File: config.mk
export PLATFORM = ihp-sg13g2
export DESIGN_NAME = map_history_buffer_flat
export DESIGN_NICKNAME = d
export VERILOG_FILES = /design/src/rtl/instr_types_pkg.sv /design/src/rtl/map_history_buffer_if.sv /design/src/rtl/map_history_buffer.sv /design/src/flat_wrapper.sv
export SDC_FILE = /design/constraint.sdc
export NUM_CORES = 1
export LEC_CHECK = 0
export BUFFER_PORTS_ARGS = -buffer_cell sg13g2_buf_2
export CORE_UTILIZATION = 50
export CTS_CLUSTER_DIAMETER = 120
export DETAILED_ROUTE_END_ITERATION = 8
export PLACE_DENSITY_LB_ADDON = 0.1
export SYNTH_ARGS = -nofsm -noshare
export SYNTH_HDL_FRONTEND = slang
export SYNTH_SLANG_ARGS = --single-unit
File: constraint.sdc
create_clock -name CLK -period 1.84 [get_ports CLK]
set_input_delay 0.276 -clock CLK [delete_from_list [all_inputs] [get_ports CLK]]
set_output_delay 0.276 -clock CLK [all_outputs]
set_load 0.03 [all_outputs]
File: src/rtl/instr_types_pkg.sv
// Shared rename-stage types: architectural/physical register tags plus the
// map-history index, pointer and entry types used by map_history_buffer.
package instr_types_pkg;

   localparam int MAP_HIST_DEPTH = 16;

   typedef logic [4:0] arch_reg_tag_t;
   typedef logic [5:0] phys_reg_tag_t;

   typedef logic [$clog2(MAP_HIST_DEPTH)-1:0] hist_index_t;
   // One extra MSB so head == tail means empty and a pure MSB difference means full.
   typedef logic [$clog2(MAP_HIST_DEPTH):0]   hist_ptr_t;

   typedef struct packed {
      arch_reg_tag_t arch_reg_tag;
      phys_reg_tag_t old_phys_reg_tag;
      phys_reg_tag_t new_phys_reg_tag;
   } hist_entry_t;

   typedef enum logic {
      HIST_IDLE = 1'b0,
      HIST_WALK = 1'b1
   } hist_state_t;

   function automatic hist_index_t ptr_index(input hist_ptr_t ptr);
      return ptr[$bits(hist_index_t)-1:0];
   endfunction

endpackage

File: src/rtl/map_history_buffer_if.sv
// Record / commit / rollback / undo-stream bundle of map_history_buffer.
// The slave modport is the buffer side; the master modport is rename/ROB control.
interface map_history_buffer_if;
   import instr_types_pkg::*;

   logic          record_valid;
   logic          record_ready;
   arch_reg_tag_t record_arch_reg_tag;
   phys_reg_tag_t record_old_phys_reg_tag;
   phys_reg_tag_t record_new_phys_reg_tag;
   hist_index_t   record_index;

   logic          commit_valid;
   logic          commit_free_valid;
   phys_reg_tag_t commit_free_phys_reg_tag;

   logic          rollback_valid;
   hist_index_t   rollback_index;

   logic          kill_map_valid;
   arch_reg_tag_t kill_map_dest_arch_reg_tag;
   phys_reg_tag_t kill_map_old_dest_phys_reg_tag;
   phys_reg_tag_t kill_map_new_dest_phys_reg_tag;

   logic          busy;
   logic          empty;
   logic          full;

   modport slave (
      input  record_valid, record_arch_reg_tag, record_old_phys_reg_tag,
             record_new_phys_reg_tag, commit_valid, rollback_valid, rollback_index,
      output record_ready, record_index, commit_free_valid, commit_free_phys_reg_tag,
             kill_map_valid, kill_map_dest_arch_reg_tag, kill_map_old_dest_phys_reg_tag,
             kill_map_new_dest_phys_reg_tag, busy, empty, full
   );

   modport master (
      output record_valid, record_arch_reg_tag, record_old_phys_reg_tag,
             record_new_phys_reg_tag, commit_valid, rollback_valid, rollback_index,
      input  record_ready, record_index, commit_free_valid, commit_free_phys_reg_tag,
             kill_map_valid, kill_map_dest_arch_reg_tag, kill_map_old_dest_phys_reg_tag,
             kill_map_new_dest_phys_reg_tag, busy, empty, full
   );

endinterface

File: src/rtl/map_history_buffer.sv
// Rename map history: circular log of replaced mappings, retired from the head
// and unwound youngest-first on rollback. Define MAP_HISTORY_CHECK_EN for protocol checks.
module map_history_buffer
   import instr_types_pkg::*;
#(
   parameter int DEPTH = MAP_HIST_DEPTH
) (
   input  logic                 CLK,
   input  logic                 RST,
   map_history_buffer_if.slave  hist
);

   hist_entry_t mem_r [DEPTH];
   hist_ptr_t   head_r;
   hist_ptr_t   tail_r;
   hist_state_t state_r;
   hist_state_t state_next_s;
   hist_index_t rb_index_r;

   hist_index_t head_idx_s;
   hist_index_t tail_idx_s;
   hist_index_t last_idx_s;
   hist_index_t rb_dist_s;
   hist_ptr_t   count_s;
   logic        empty_s;
   logic        full_s;
   logic        in_range_s;
   logic        record_ready_s;
   logic        record_fire_s;
   logic        commit_fire_s;
   logic        rb_accept_s;
   logic        kill_valid_s;
   hist_entry_t kill_entry_s;
   hist_entry_t record_entry_s;

   assign head_idx_s = ptr_index(head_r);
   assign tail_idx_s = ptr_index(tail_r);
   assign last_idx_s = tail_idx_s - hist_index_t'(1);
   assign count_s    = tail_r - head_r;
   assign empty_s    = (head_r == tail_r);
   assign full_s     = (head_idx_s == tail_idx_s) && (head_r[$bits(hist_index_t)] != tail_r[$bits(hist_index_t)]);

   // Distance from head, modulo DEPTH, lets one compare cover the wrapped window.
   assign rb_dist_s  = hist.rollback_index - head_idx_s;
   assign in_range_s = ({1'b0, rb_dist_s} < count_s);

   assign record_ready_s = ~full_s & (state_r == HIST_IDLE) & ~hist.rollback_valid;
   assign record_fire_s  = hist.record_valid & record_ready_s;
   assign commit_fire_s  = hist.commit_valid & ~empty_s;

   assign record_entry_s = '{arch_reg_tag:     hist.record_arch_reg_tag,
                             old_phys_reg_tag: hist.record_old_phys_reg_tag,
                             new_phys_reg_tag: hist.record_new_phys_reg_tag};

   // Next-state and undo-stream generation.
   always_comb begin
      state_next_s = state_r;
      rb_accept_s  = 1'b0;
      kill_valid_s = 1'b0;
      kill_entry_s = '0;
      case (state_r)
         HIST_IDLE: begin
            if (hist.rollback_valid && in_range_s) begin
               rb_accept_s  = 1'b1;
               state_next_s = HIST_WALK;
            end else begin
               state_next_s = HIST_IDLE;
            end
         end
         HIST_WALK: begin
            kill_valid_s = 1'b1;
            kill_entry_s = mem_r[last_idx_s];
            if (last_idx_s == rb_index_r) begin
               state_next_s = HIST_IDLE;
            end else begin
               state_next_s = HIST_WALK;
            end
         end
         default: begin
            state_next_s = HIST_IDLE;
         end
      endcase
   end

   // State, pointers and latched rollback target.
   always_ff @(posedge CLK) begin
      if (RST) begin
         head_r     <= '0;
         tail_r     <= '0;
         state_r    <= HIST_IDLE;
         rb_index_r <= '0;
      end else begin
         state_r <= state_next_s;
         if (commit_fire_s) begin
            head_r <= head_r + hist_ptr_t'(1);
         end
         if (record_fire_s) begin
            tail_r <= tail_r + hist_ptr_t'(1);
         end else if (state_r == HIST_WALK) begin
            tail_r <= tail_r - hist_ptr_t'(1);
         end
         if (rb_accept_s) begin
            rb_index_r <= hist.rollback_index;
         end
      end
   end

   // Entry storage; contents survive reset.
   always_ff @(posedge CLK) begin
      if (record_fire_s) begin
         mem_r[tail_idx_s] <= record_entry_s;
      end
   end

   assign hist.record_ready                   = record_ready_s;
   assign hist.record_index                   = tail_idx_s;
   assign hist.commit_free_valid              = commit_fire_s;
   assign hist.commit_free_phys_reg_tag       = mem_r[head_idx_s].old_phys_reg_tag;
   assign hist.kill_map_valid                 = kill_valid_s;
   assign hist.kill_map_dest_arch_reg_tag     = kill_entry_s.arch_reg_tag;
   assign hist.kill_map_old_dest_phys_reg_tag = kill_entry_s.old_phys_reg_tag;
   assign hist.kill_map_new_dest_phys_reg_tag = kill_entry_s.new_phys_reg_tag;
   assign hist.busy                           = (state_r == HIST_WALK);
   assign hist.empty                          = empty_s;
   assign hist.full                           = full_s;

`ifdef MAP_HISTORY_CHECK_EN
   // Caller protocol violations; a rollback to the tail index is legal and kills nothing.
   always_ff @(posedge CLK) begin
      if (!RST) begin
         if (hist.record_valid && full_s) begin
            $display("ERROR: map_history_buffer.sv: record while full");
         end
         if (hist.rollback_valid && (state_r == HIST_IDLE) && !in_range_s
             && (hist.rollback_index != tail_idx_s)) begin
            $display("ERROR: map_history_buffer.sv: rollback_index %0d outside [head, tail)",
                     hist.rollback_index);
         end
         if (hist.rollback_valid && (state_r == HIST_WALK)) begin
            $display("ERROR: map_history_buffer.sv: rollback during WALK");
         end
         if (hist.commit_valid && empty_s) begin
            $display("ERROR: map_history_buffer.sv: commit while empty");
         end
      end
   end
`else
`endif

endmodule

File: src/flat_wrapper.sv
// flat-port wrapper written by rule: the top's interface ports become plain ports
module map_history_buffer_flat import instr_types_pkg::*;
#(
   parameter int DEPTH = MAP_HIST_DEPTH
)
  (CLK, RST, hist_record_valid, hist_record_arch_reg_tag, hist_record_old_phys_reg_tag, hist_record_new_phys_reg_tag, hist_commit_valid, hist_rollback_valid, hist_rollback_index, hist_record_ready, hist_record_index, hist_commit_free_valid, hist_commit_free_phys_reg_tag, hist_kill_map_valid, hist_kill_map_dest_arch_reg_tag, hist_kill_map_old_dest_phys_reg_tag, hist_kill_map_new_dest_phys_reg_tag, hist_busy, hist_empty, hist_full);
  map_history_buffer_if hist_i ();
  input  logic CLK;
  input  logic RST;
  input wire logic [$bits(hist_i.record_valid)-1:0] hist_record_valid;
  input wire logic [$bits(hist_i.record_arch_reg_tag)-1:0] hist_record_arch_reg_tag;
  input wire logic [$bits(hist_i.record_old_phys_reg_tag)-1:0] hist_record_old_phys_reg_tag;
  input wire logic [$bits(hist_i.record_new_phys_reg_tag)-1:0] hist_record_new_phys_reg_tag;
  input wire logic [$bits(hist_i.commit_valid)-1:0] hist_commit_valid;
  input wire logic [$bits(hist_i.rollback_valid)-1:0] hist_rollback_valid;
  input wire logic [$bits(hist_i.rollback_index)-1:0] hist_rollback_index;
  output wire logic [$bits(hist_i.record_ready)-1:0] hist_record_ready;
  output wire logic [$bits(hist_i.record_index)-1:0] hist_record_index;
  output wire logic [$bits(hist_i.commit_free_valid)-1:0] hist_commit_free_valid;
  output wire logic [$bits(hist_i.commit_free_phys_reg_tag)-1:0] hist_commit_free_phys_reg_tag;
  output wire logic [$bits(hist_i.kill_map_valid)-1:0] hist_kill_map_valid;
  output wire logic [$bits(hist_i.kill_map_dest_arch_reg_tag)-1:0] hist_kill_map_dest_arch_reg_tag;
  output wire logic [$bits(hist_i.kill_map_old_dest_phys_reg_tag)-1:0] hist_kill_map_old_dest_phys_reg_tag;
  output wire logic [$bits(hist_i.kill_map_new_dest_phys_reg_tag)-1:0] hist_kill_map_new_dest_phys_reg_tag;
  output wire logic [$bits(hist_i.busy)-1:0] hist_busy;
  output wire logic [$bits(hist_i.empty)-1:0] hist_empty;
  output wire logic [$bits(hist_i.full)-1:0] hist_full;
  assign hist_i.record_valid = hist_record_valid;
  assign hist_i.record_arch_reg_tag = hist_record_arch_reg_tag;
  assign hist_i.record_old_phys_reg_tag = hist_record_old_phys_reg_tag;
  assign hist_i.record_new_phys_reg_tag = hist_record_new_phys_reg_tag;
  assign hist_i.commit_valid = hist_commit_valid;
  assign hist_i.rollback_valid = hist_rollback_valid;
  assign hist_i.rollback_index = hist_rollback_index;
  assign hist_record_ready = hist_i.record_ready;
  assign hist_record_index = hist_i.record_index;
  assign hist_commit_free_valid = hist_i.commit_free_valid;
  assign hist_commit_free_phys_reg_tag = hist_i.commit_free_phys_reg_tag;
  assign hist_kill_map_valid = hist_i.kill_map_valid;
  assign hist_kill_map_dest_arch_reg_tag = hist_i.kill_map_dest_arch_reg_tag;
  assign hist_kill_map_old_dest_phys_reg_tag = hist_i.kill_map_old_dest_phys_reg_tag;
  assign hist_kill_map_new_dest_phys_reg_tag = hist_i.kill_map_new_dest_phys_reg_tag;
  assign hist_busy = hist_i.busy;
  assign hist_empty = hist_i.empty;
  assign hist_full = hist_i.full;
  map_history_buffer #(.DEPTH(DEPTH)) u_core (.CLK(CLK), .RST(RST), .hist(hist_i));
endmodule
**Word-level counts from Yosys, hierarchy flattened**

Memories as Yosys holds them, arrays and structs flattened. A register that Yosys moved wholly into a read port is not among the register bits.
Cells that the tools add are included.

- Bits in registers: 15
- Latch bits: 0
- RAM bits: 272
- ROM bits: 0
- Bits of input ports: 26
- Output and inout bits: 33
- Memories kept: 1

- Add/subtract/negate cells: 6
- Multiply operators: 0
- Divide/modulo/power cells: 0
- Magnitude comparators: 1
- Equality and inequality tests: 4
- Shifts and indexed selects: 0
- Mux-type cells: 12
- Bitwise operators: 8
- Reductions and logical operators: 3

Memories:

| name | words | bits a word | rd ports | clocked after memory_dff | write ports | RTL line | text |
|---|---|---|---|---|---|---|---|
| u_core.mem_r | 16 | 17 | 2 | 1 | 1 | map_history_buffer.sv:13 | `hist_entry_t mem_r [DEPTH];` |

Operators with widths:

| kind | count |
|---|---|
| $mux 17 | 1 |
| $add 5x1->5 const B | 2 |
| $mux 5 | 2 |
| $eq 4x4->1 | 2 |
| $mux 4 | 2 |
| $mux 1 | 6 |
| $eq 5x5->1 | 1 |
| $lt 4x5->1 | 1 |
| $sub 5x1->5 const B | 1 |
| $sub 5x5->5 | 1 |
| $and 1x1->1 | 4 |
| $not 1->1 | 4 |
| $sub 4x1->4 const B | 1 |
| $sub 4x4->4 | 1 |
| $logic_and 1x1->1 | 2 |
| $pmux 1 s2 | 1 |
| $reduce_bool 2->1 | 1 |
| $ne 1x1->1 | 1 |

**Logic depth before layout (Yosys ltp)**

Gate-level depths: netlist (run 1).

- Word-level depth: 8
- Gate-level depth with buffers: 11
- Depth with buffers taken out: 8

**Least setup slack after synthesis (run 1)**

No wires, ideal clock.

- Kind: reg2out
- Start point: reg u_core.tail_r[0]
- End point: out hist_kill_map_dest_arch_reg_tag[2]
- Data arrival time: 1,431 ps
- Slack: 133 ps
- Stages on the path, launching flop included: 7
- Path buffers: 3
- Path through: dfrbpq_1 buf_16 buf_1 buf_1 mux4_1 mux4_1 and2_1

- Longest elaborated chain between the ends: 3

RTL lines:

| element | RTL line | text |
|---|---|---|
| start, declared | map_history_buffer.sv:15 | `hist_ptr_t tail_r;` |
| start signal, assigned | map_history_buffer.sv:98 | `tail_r <= tail_r + hist_ptr_t'(1);` |
| start signal, assigned | map_history_buffer.sv:100 | `tail_r <= tail_r - hist_ptr_t'(1);` |
| $sub 4x1->4 | map_history_buffer.sv:38 | `assign last_idx_s = tail_idx_s - hist_index_t'(1);` |
| $mem_v2 16x17 | n/a |  |
| $mux 17 | map_history_buffer.sv:61 | `case (state_r)` |
| end, declared | flat_wrapper.sv:22 | `output wire logic [$bits(hist_i.kill_map_dest_arch_reg_tag)-1:0] hist_kill_map_dest_arch_reg_tag;` |

No other way between the ends.

**Worst setup path after layout (run 1)**

- Start point: reg u_core.tail_r[0]
- End point: reg u_core.rb_index_r[0]

- Longest elaborated chain between the ends: 5

RTL lines:

| element | RTL line | text |
|---|---|---|
| $sub 5x5->5 | map_history_buffer.sv:39 | `assign count_s = tail_r - head_r;` |
| $lt 4x5->1 | map_history_buffer.sv:45 | `assign in_range_s = ({1'b0, rb_dist_s} < count_s);` |
| $logic_and 1x1->1 | map_history_buffer.sv:63 | `if (hist.rollback_valid && in_range_s) begin` |
| $mux 1 | map_history_buffer.sv:63 |  |
| $mux 1 | map_history_buffer.sv:61 |  |
| end signal, assigned | map_history_buffer.sv:103 | `rb_index_r <= hist.rollback_index;` |
| end, declared | map_history_buffer.sv:18 | `hist_index_t rb_index_r;` |

No other way between the ends.
A chain may end at the register's enable or synchronous reset.

==> results.tsv, run 1 <==
stage	metric	value	unit
run_status	outcome	completed	
global_route	grt_pass1_wl	73.7	mm
critical_path	critPathArrivalTime	1.93	ns
logic_synthesis	yosysSeqAreaShare	53.3	%
die	num_tap_cells	0	
clocking	cts_buffers	46	
drt	vias	8881	
placed_design	dpl_cell_area	29900	sq um
critical_path	slowest_stage	nor4_1	
drt	drc	0	
placed_design	gp_congestion	0.460	
global_route	grt_pass1_vias	9804	
clocking	hold_buffers	0	
critical_path	max_stage_delay	0.24	ns
drt	drt.antenna.violating_nets	0	
clocking	cts_root_buf	buf_8	
power	power	0.0243	W
critical_path	worstPathCellList	buf_1 -> inv_1 -> nor4_1 -> nor4_2 -> nor4_2 -> nor4_2 -> a221oi_1 -> and3_2 -> mux2_1	
placed_design	dp.cells	1403	
logic_synthesis	synth_common_cells	dfrbpq_1, mux2_1, mux4_1	
die	initial_core_util	51.1	%
final_layout	diodes	0	
clocking	cts_tree	done	
sta	period_minus_slack	1.75	ns
clocking	cts.htree.levels	3	
sta	drv_slew	0	
clocking	path_clk_slew	0.03	ns
final_layout	nets	1489	
drt	vias_per_cell	6.06	
clocking	clk_latency	0.31	ns
global_route	grt_max_degree	9	
clocking	clk_path_buf_depth	3	
die	fp.dieW	266	um
logic_synthesis	synth_ff_type	dfrbpq_1	
logic_synthesis	synth_area_leaders	dfrbpq_1, mux2_1, mux4_1	
logic_synthesis	syn_area	26700	sq um
placed_design	io_buffers	58	
min_path	min_path_type	in -> reg	
final_layout	syn_to_final_growth	22.5	%
die	core	52400	sq um
global_route	top_usage_layer	Metal2	
critical_path	crit_top_cell	nor4_2	
drt	first_iter_violations	326	
critical_path	worst-path-buf-inv	2	
power	power_density	742	nW/um^2
power	leakagePower	1470	nW
drt	wl_per_cell	33.3	um
logic_synthesis	yosys_register_bits	291	
critical_path	end_kind	flip-flop	
critical_path	worstPathRequired	2.03	ns
logic_synthesis	ys_warn_count	1	
final_layout	drive_above_1_share	15.1	%
global_route	grt.metal2_usage	21.6	%
critical_path	critPathTopFamily	simple AND/OR/NAND/NOR gates	
final_layout	final_cells	1465	
die	io_pins	59	
critical_path	start_kind	flip-flop	
global_route	overflow	0	
critical_path	path_class	reg -> reg	
sta	min_period_over_period	94.9	%
sta	slew_headroom	82.7	%
global_route	grt_util_metal3	15.4	%
logic_synthesis	synth_area_per_cell	26.3	sq um
logic_synthesis	yosys.area.top_type_share	53.3	%
sta	setup_violations	0	
logic_synthesis	synth_area_leader_cell	dfrbpq_1	
sta	skew	0.00756	ns
sta	finalHoldViolCount	0	
drt	first_pass_iters	4	
sta	drv_fanout	0	
placed_design	place_hpwl	36.2	mm
die	die-area	70900	sq um
global_route	antenna_found_initial	0	
job	max-cap-violations	0	
sta	max_freq	0.572	GHz
critical_path	crit_fanout	6	
logic_synthesis	ys_types	37	
final_layout	nFillCells	2404	
global_route	gr-usage-metal4	0	%
logic_synthesis	syn_inst	1015	
die	row_count	60	
global_route	grt_util_all_layers	9.09	%
sta	rsz0062_at_grt	true	
final_layout	fin_area	32800	sq um
sta	worst_slew_pin_slew	0.433	ns
clocking	cts_num_sinks	291	
die	die_h	266	um
drt	drt-total-wl	48.8	mm
power	peakVddDrop	9600	uV
logic_synthesis	synth.most_common_cell	dfrbpq_1	
through the flow:
stage / hold WS [ns] / setup slack, ns / util (%) / setup TNS, ns
after floorplan: 0.299 / 0.133 / - / 0
after global placement: 0.308 / 0.0679 / 57.2 / 0
after detailed placement: 0.309 / 0.0344 / 57.2 / 0
after CTS: 0.137 / -0.00310 / 61.6 / -0.00494
after global routing: 0.131 / -0.0634 / 62.6 / -0.433
final: 0.168 / 0.0931 / 62.6 / 0
placed cells by master (no fill, tap or decap), types with 3 or more instances in the layout:
cell      Yosys  layout
nand2b_1      7       7
nand4_1       4       4
buf_2        31      73
inv_1         9       9
nor2b_1      17      16
and2_1       15      13
nand3_1      14      14
nor3_1        6       5
buf_8         2      40
buf_4        12      31
nor4_2        1       5
xnor2_1      14      14
buf_16        2      50
nor2_1       40      36
dfrbpq_1    291     286
mux4_1      111     111
xor2_1        9       9
a21oi_1       9       9
nor2b_2       2       3
tiehi         1     291
a221oi_1      5       5
nand2_1      18      18
dfrbpq_2      0       5
nor2_2        1       5
o21ai_1      17      17
buf_1        73      86
mux2_1      281     281
area by class of cell:
type | instances | area [sq um] | area share (%)
timing repair buffer | 230 | 2880 | 8.78
sequential | 291 | 14300 | 43.6
inverter | 10 | 59.9 | 0.183
multi-input combinational | 593 | 11400 | 34.7
tie | 291 | 2110 | 6.45
clock buffer | 50 | 2070 | 6.33
cell families (layout without fill, tap and decap cells):
group / Yosys count / count (layout) / share of synthesized area, %
muxes: 392 / 392 / 34.9
DFF: 291 / 291 / 53.3
and+or+nand+nor: 142 / 142 / 4.73
buffers and inverters: 130 / 290 / 4.42
AOI/OAI and AO/OA: 36 / 36 / 1.38
xor gates and xnor gates: 23 / 23 / 1.25
other: 1 / 291 / 0.0271
routing by layer:
layer | wire length (um) | vias up
Metal5 | 0 | -
Metal3 | 22500 | 83
Metal4 | 582 | 0
Metal1 | - | 4687
Metal2 | 25700 | 4111
power breakdown:
part	internal [W]	switching, W	total [W]
Clock	0.00358	0.00188	0.00547
Combinational	0.00478	0.00267	0.00745
Sequential	0.0107	0.000656	0.0114
sequential cells by signal (all words and copies together), names as in the netlist, named ones only:
name and count:
u_core.hist.busy 1, u_core.head_r 5, u_core.mem_r 272, u_core.rb_index_r 4
u_core.tail_r 5
path summary, 6_finish.rpt:
check                                  start                    to  slack, ns  depth (start not counted)
max                         u_core.tail_r[0]  u_core.rb_index_r[0]       0.09                          9
min          hist_record_new_phys_reg_tag[4]   u_core.mem_r[15][4]       0.17                          2
max reg2reg                 u_core.tail_r[0]  u_core.rb_index_r[0]       0.09                          9
min reg2reg              u_core.mem_r[2][15]   u_core.mem_r[2][15]       0.32                          1
repair_timing:
item	in CTS	in global routing
setup buffers	5	7
endpoints found under the setup margin	17	113
pin swaps	2	7
gates resized for setup	35	56
Power figures use the tool's default switching activity.
==> inputs of run 2 (changes only) <==
- CORE_MARGIN: not set -> 24
==> run 2 against run 1 <==
Against the previous run: first-iteration DRC count is 23% higher; combinational power is 1% higher; cell area is 0.50% lower; worst hold slack hardly changed; clock skew is 0.0074 ns higher; wire length is 2.9% higher; count of clock-buffer cells in the layout stayed put; critical path type is now reg -> out.
==> results.tsv, run 2 (same netlist as run 1, synthesis figures left out) <==
stage	metric	value	unit	change
die	fp.dieW	279	um	was 266 um
critical_path	max_stage_delay	0.24	ns	about the same
final_layout	syn_to_final_growth	21.9	%	was 22.5%
final_layout	fin_area	32600	sq um	was 32,800 sq um
sta	max_freq	0.548	GHz	was 0.572 GHz
sta	drv_slew	0		unchanged
sta	skew	0.0149	ns	was 0.00756 ns
critical_path	start_kind	flip-flop		unchanged
min_path	holdPathEnd	u_core.mem_r[9][9]		was u_core.mem_r[15][4]
die	core	52400	sq um	unchanged
critical_path	crit_fanout	5		was 6
drt	first_pass_iters	4		unchanged
min_path	whs_path_depth	2		unchanged
global_route	antenna_found_initial	0		unchanged
final_layout	final_cell_mix	tiehi, dfrbpq_1, mux2_1, mux4_1, buf_2		was tiehi, dfrbpq_1, mux2_1, mux4_1, buf_1
global_route	grt_max_degree	9		unchanged
power	leakagePower	1480	nW	was 1470 nW
final_layout	nets	1491		was 1,489
clocking	cts.htree.levels	3		unchanged
placed_design	io_buffers	58		unchanged
clocking	cts_tree	done		unchanged
sta	period_minus_slack	1.83	ns	was 1.75 ns
final_layout	nFillCells	2417		was 2,404
global_route	grt_util_metal3	14.0	%	was 15.4%
sta	rsz0062_at_grt	true		unchanged
die	die-area	78000	sq um	was 70,900 sq um
final_layout	top_register	u_core.mem_r		unchanged
job	max-cap-violations	0		unchanged
die	initial_core_util	51.1	%	unchanged
global_route	gr-usage-metal4	0.254	%	was 0%
drt	vias_per_cell	6.12		was 6.06
die	io_pins	59		unchanged
sta	slew_headroom	83.5	%	was 82.7%
final_layout	final_cells	1467		was 1,465
sta	finalHoldViolCount	0		unchanged
placed_design	place_hpwl	36.3	mm	was 36.2 mm
sta	setup_violations	0		unchanged
power	peakVddDrop	18600	uV	was 9600 uV
final_layout	drive_above_1_share	15.9	%	was 15.1%
critical_path	path_class	reg -> out		was reg -> reg
drt	drt.antenna.violating_nets	0		unchanged
final_layout	diodes	0		unchanged
final_layout	multiInputGateArea	11400	sq um	about the same
critical_path	worst-path-buf-inv	4		was 2
clocking	clk_latency	0.31	ns	about the same
final_layout	top_regs	u_core.mem_r: 272 flops, u_core.head_r: 5 flops, u_core.tail_r: 5 flops		unchanged
clocking	cts_buffers	46		unchanged
placed_design	gp_congestion	0.468		was 0.460
global_route	overflow	0		unchanged
critical_path	slowest_stage	mux4_1		was nor4_1
critical_path	r2r_start	u_core.tail_r[1]		was u_core.tail_r[0]
clocking	cts_root_buf	buf_8		unchanged
global_route	grt_pass1_vias	9733		was 9,804
critical_path	worstPathCellList	buf_8 -> buf_2 -> buf_4 -> mux4_1 -> mux4_1 -> and2_1 -> buf_2		was buf_1 -> inv_1 -> nor4_1 -> nor4_2 -> nor4_2 -> nor4_2 -> a221oi_1 -> and3_2 -> mux2_1
placed_design	dp.cells	1394		was 1,403
critical_path	critPathTopFamily	buffers and inverters		was simple AND/OR/NAND/NOR gates
critical_path	r2r-end	u_core.rb_index_r[1]		was u_core.rb_index_r[0]
clocking	path_clk_slew	0.03	ns	about the same
global_route	top_usage_layer	Metal2		unchanged
drt	drt-total-wl	50.2	mm	was 48.8 mm
clocking	cts_num_sinks	291		unchanged
drt	drc	0		unchanged
power	power_density	749	nW/um^2	was 742 nW/um^2
critical_path	end_kind	output port		was flip-flop
min_path	min_from	hist_record_old_phys_reg_tag[3]		was hist_record_new_phys_reg_tag[4]
critical_path	worstPathRequired	1.56	ns	was 2.03 ns
final_layout	largest_reg_flops	272		unchanged
min_path	min_path_type	in -> reg		unchanged
clocking	hold_buffers	0		unchanged
drt	first_iter_violations	400		was 326
clocking	clk_path_buf_depth	3		unchanged
die	die_h	279	um	was 266 um
sta	worst_slew_pin_slew	0.412	ns	was 0.433 ns
critical_path	worstRegToRegCells	11		was 9
die	num_tap_cells	0		unchanged
final_layout	register_area	14300	sq um	unchanged
drt	wl_per_cell	34.2	um	was 33.3 um
global_route	grt.metal2_usage	20.0	%	was 21.6%
run_status	outcome	completed		unchanged
die	row_count	60		unchanged
sta	drv_fanout	0		unchanged
critical_path	critPathArrivalTime	1.55	ns	was 1.93 ns
global_route	grt_util_all_layers	8.43	%	was 9.09%
placed_design	dpl_cell_area	29700	sq um	was 29,900 sq um
global_route	grt_pass1_wl	75.1	mm	was 73.7 mm
drt	vias	8983		was 8,881
sta	min_period_over_period	99.2	%	was 94.9%
final_layout	layout_commonest_cell	tiehi		unchanged
critical_path	reg2reg_slack	0.07	ns	was 0.09 ns
[run 2: changes by cell type in the layout (fill, tap and decap cells not counted), sizes merged]
cell	before	now
buf	280	282
[run 2: cell type report]
cell class	count	area share, %
tie cells	291	6.48
inverters	10	0.184
flip-flops and latches	291	43.8
repair buffers	232	8.28
clock buffers	50	6.36
multi-input cells	593	34.9
[run 2: per-stage QoR]
step                 TNS, ns  power [W]  hold slack, ns  setup slack, ns  utilization, %
finish                     0     0.0244           0.168           0.0146            62.2
global route           -3.15     0.0253           0.143          -0.0840            62.2
CTS                 -0.00647     0.0241           0.137         -0.00377            61.5
detailed placement  -0.00558     0.0182           0.311         -0.00558            56.7
global placement           0     0.0181           0.308           0.0245            56.7
floorplan                  0     0.0167           0.299            0.133               -
[run 2: worst max-delay path by stage]
stage | start | to | cells past startpoint
after global routing | u_core.tail_r[1] | hist_kill_map_new_dest_phys_reg_tag[1] | 10
after CTS | u_core.head_r[1] | u_core.mem_r[9][10] | 9
final | u_core.tail_r[1] | hist_kill_map_old_dest_phys_reg_tag[0] | 7
after detailed placement | u_core.head_r[1] | u_core.mem_r[1][13] | 9
after floorplan | u_core.tail_r[0] | hist_kill_map_dest_arch_reg_tag[2] | 6
after global placement | u_core.head_r[1] | u_core.mem_r[1][13] | 9
[run 2: worst register-to-register path, stage delays in order (launching register included)]
cell,delay [ns]
dfrbpq_2,0.20
buf_1,0.14
nand2b_2,0.08
a221oi_1,0.25
buf_1,0.13
o21ai_1,0.12
buf_1,0.11
nand3_1,0.05
a21oi_1,0.05
o21ai_1,0.12
and3_2,0.21
mux2_1,0.18
[run 2: repair_timing]
action                                  CTS  global route
pin swaps                                 2            12
endpoints found under the setup margin   31           161
setup buffers                            10            14
resized for setup                        66            48
[run 2: power breakdown]
| group | internal, W | switching (W) |
|---|---|---|
| logic | 0.00479 | 0.00277 |
| clock network | 0.00358 | 0.00188 |
| registers | 0.0107 | 0.000657 |
| total | 0.0191 | 0.00531 |
[run 2: layer usage]
layer / up-vias / routed length [um]
Metal1: 4697 / -
Metal2: 4161 / 26400
Metal3: 123 / 23000
Metal4: 2 / 818
Metal5: - / 7
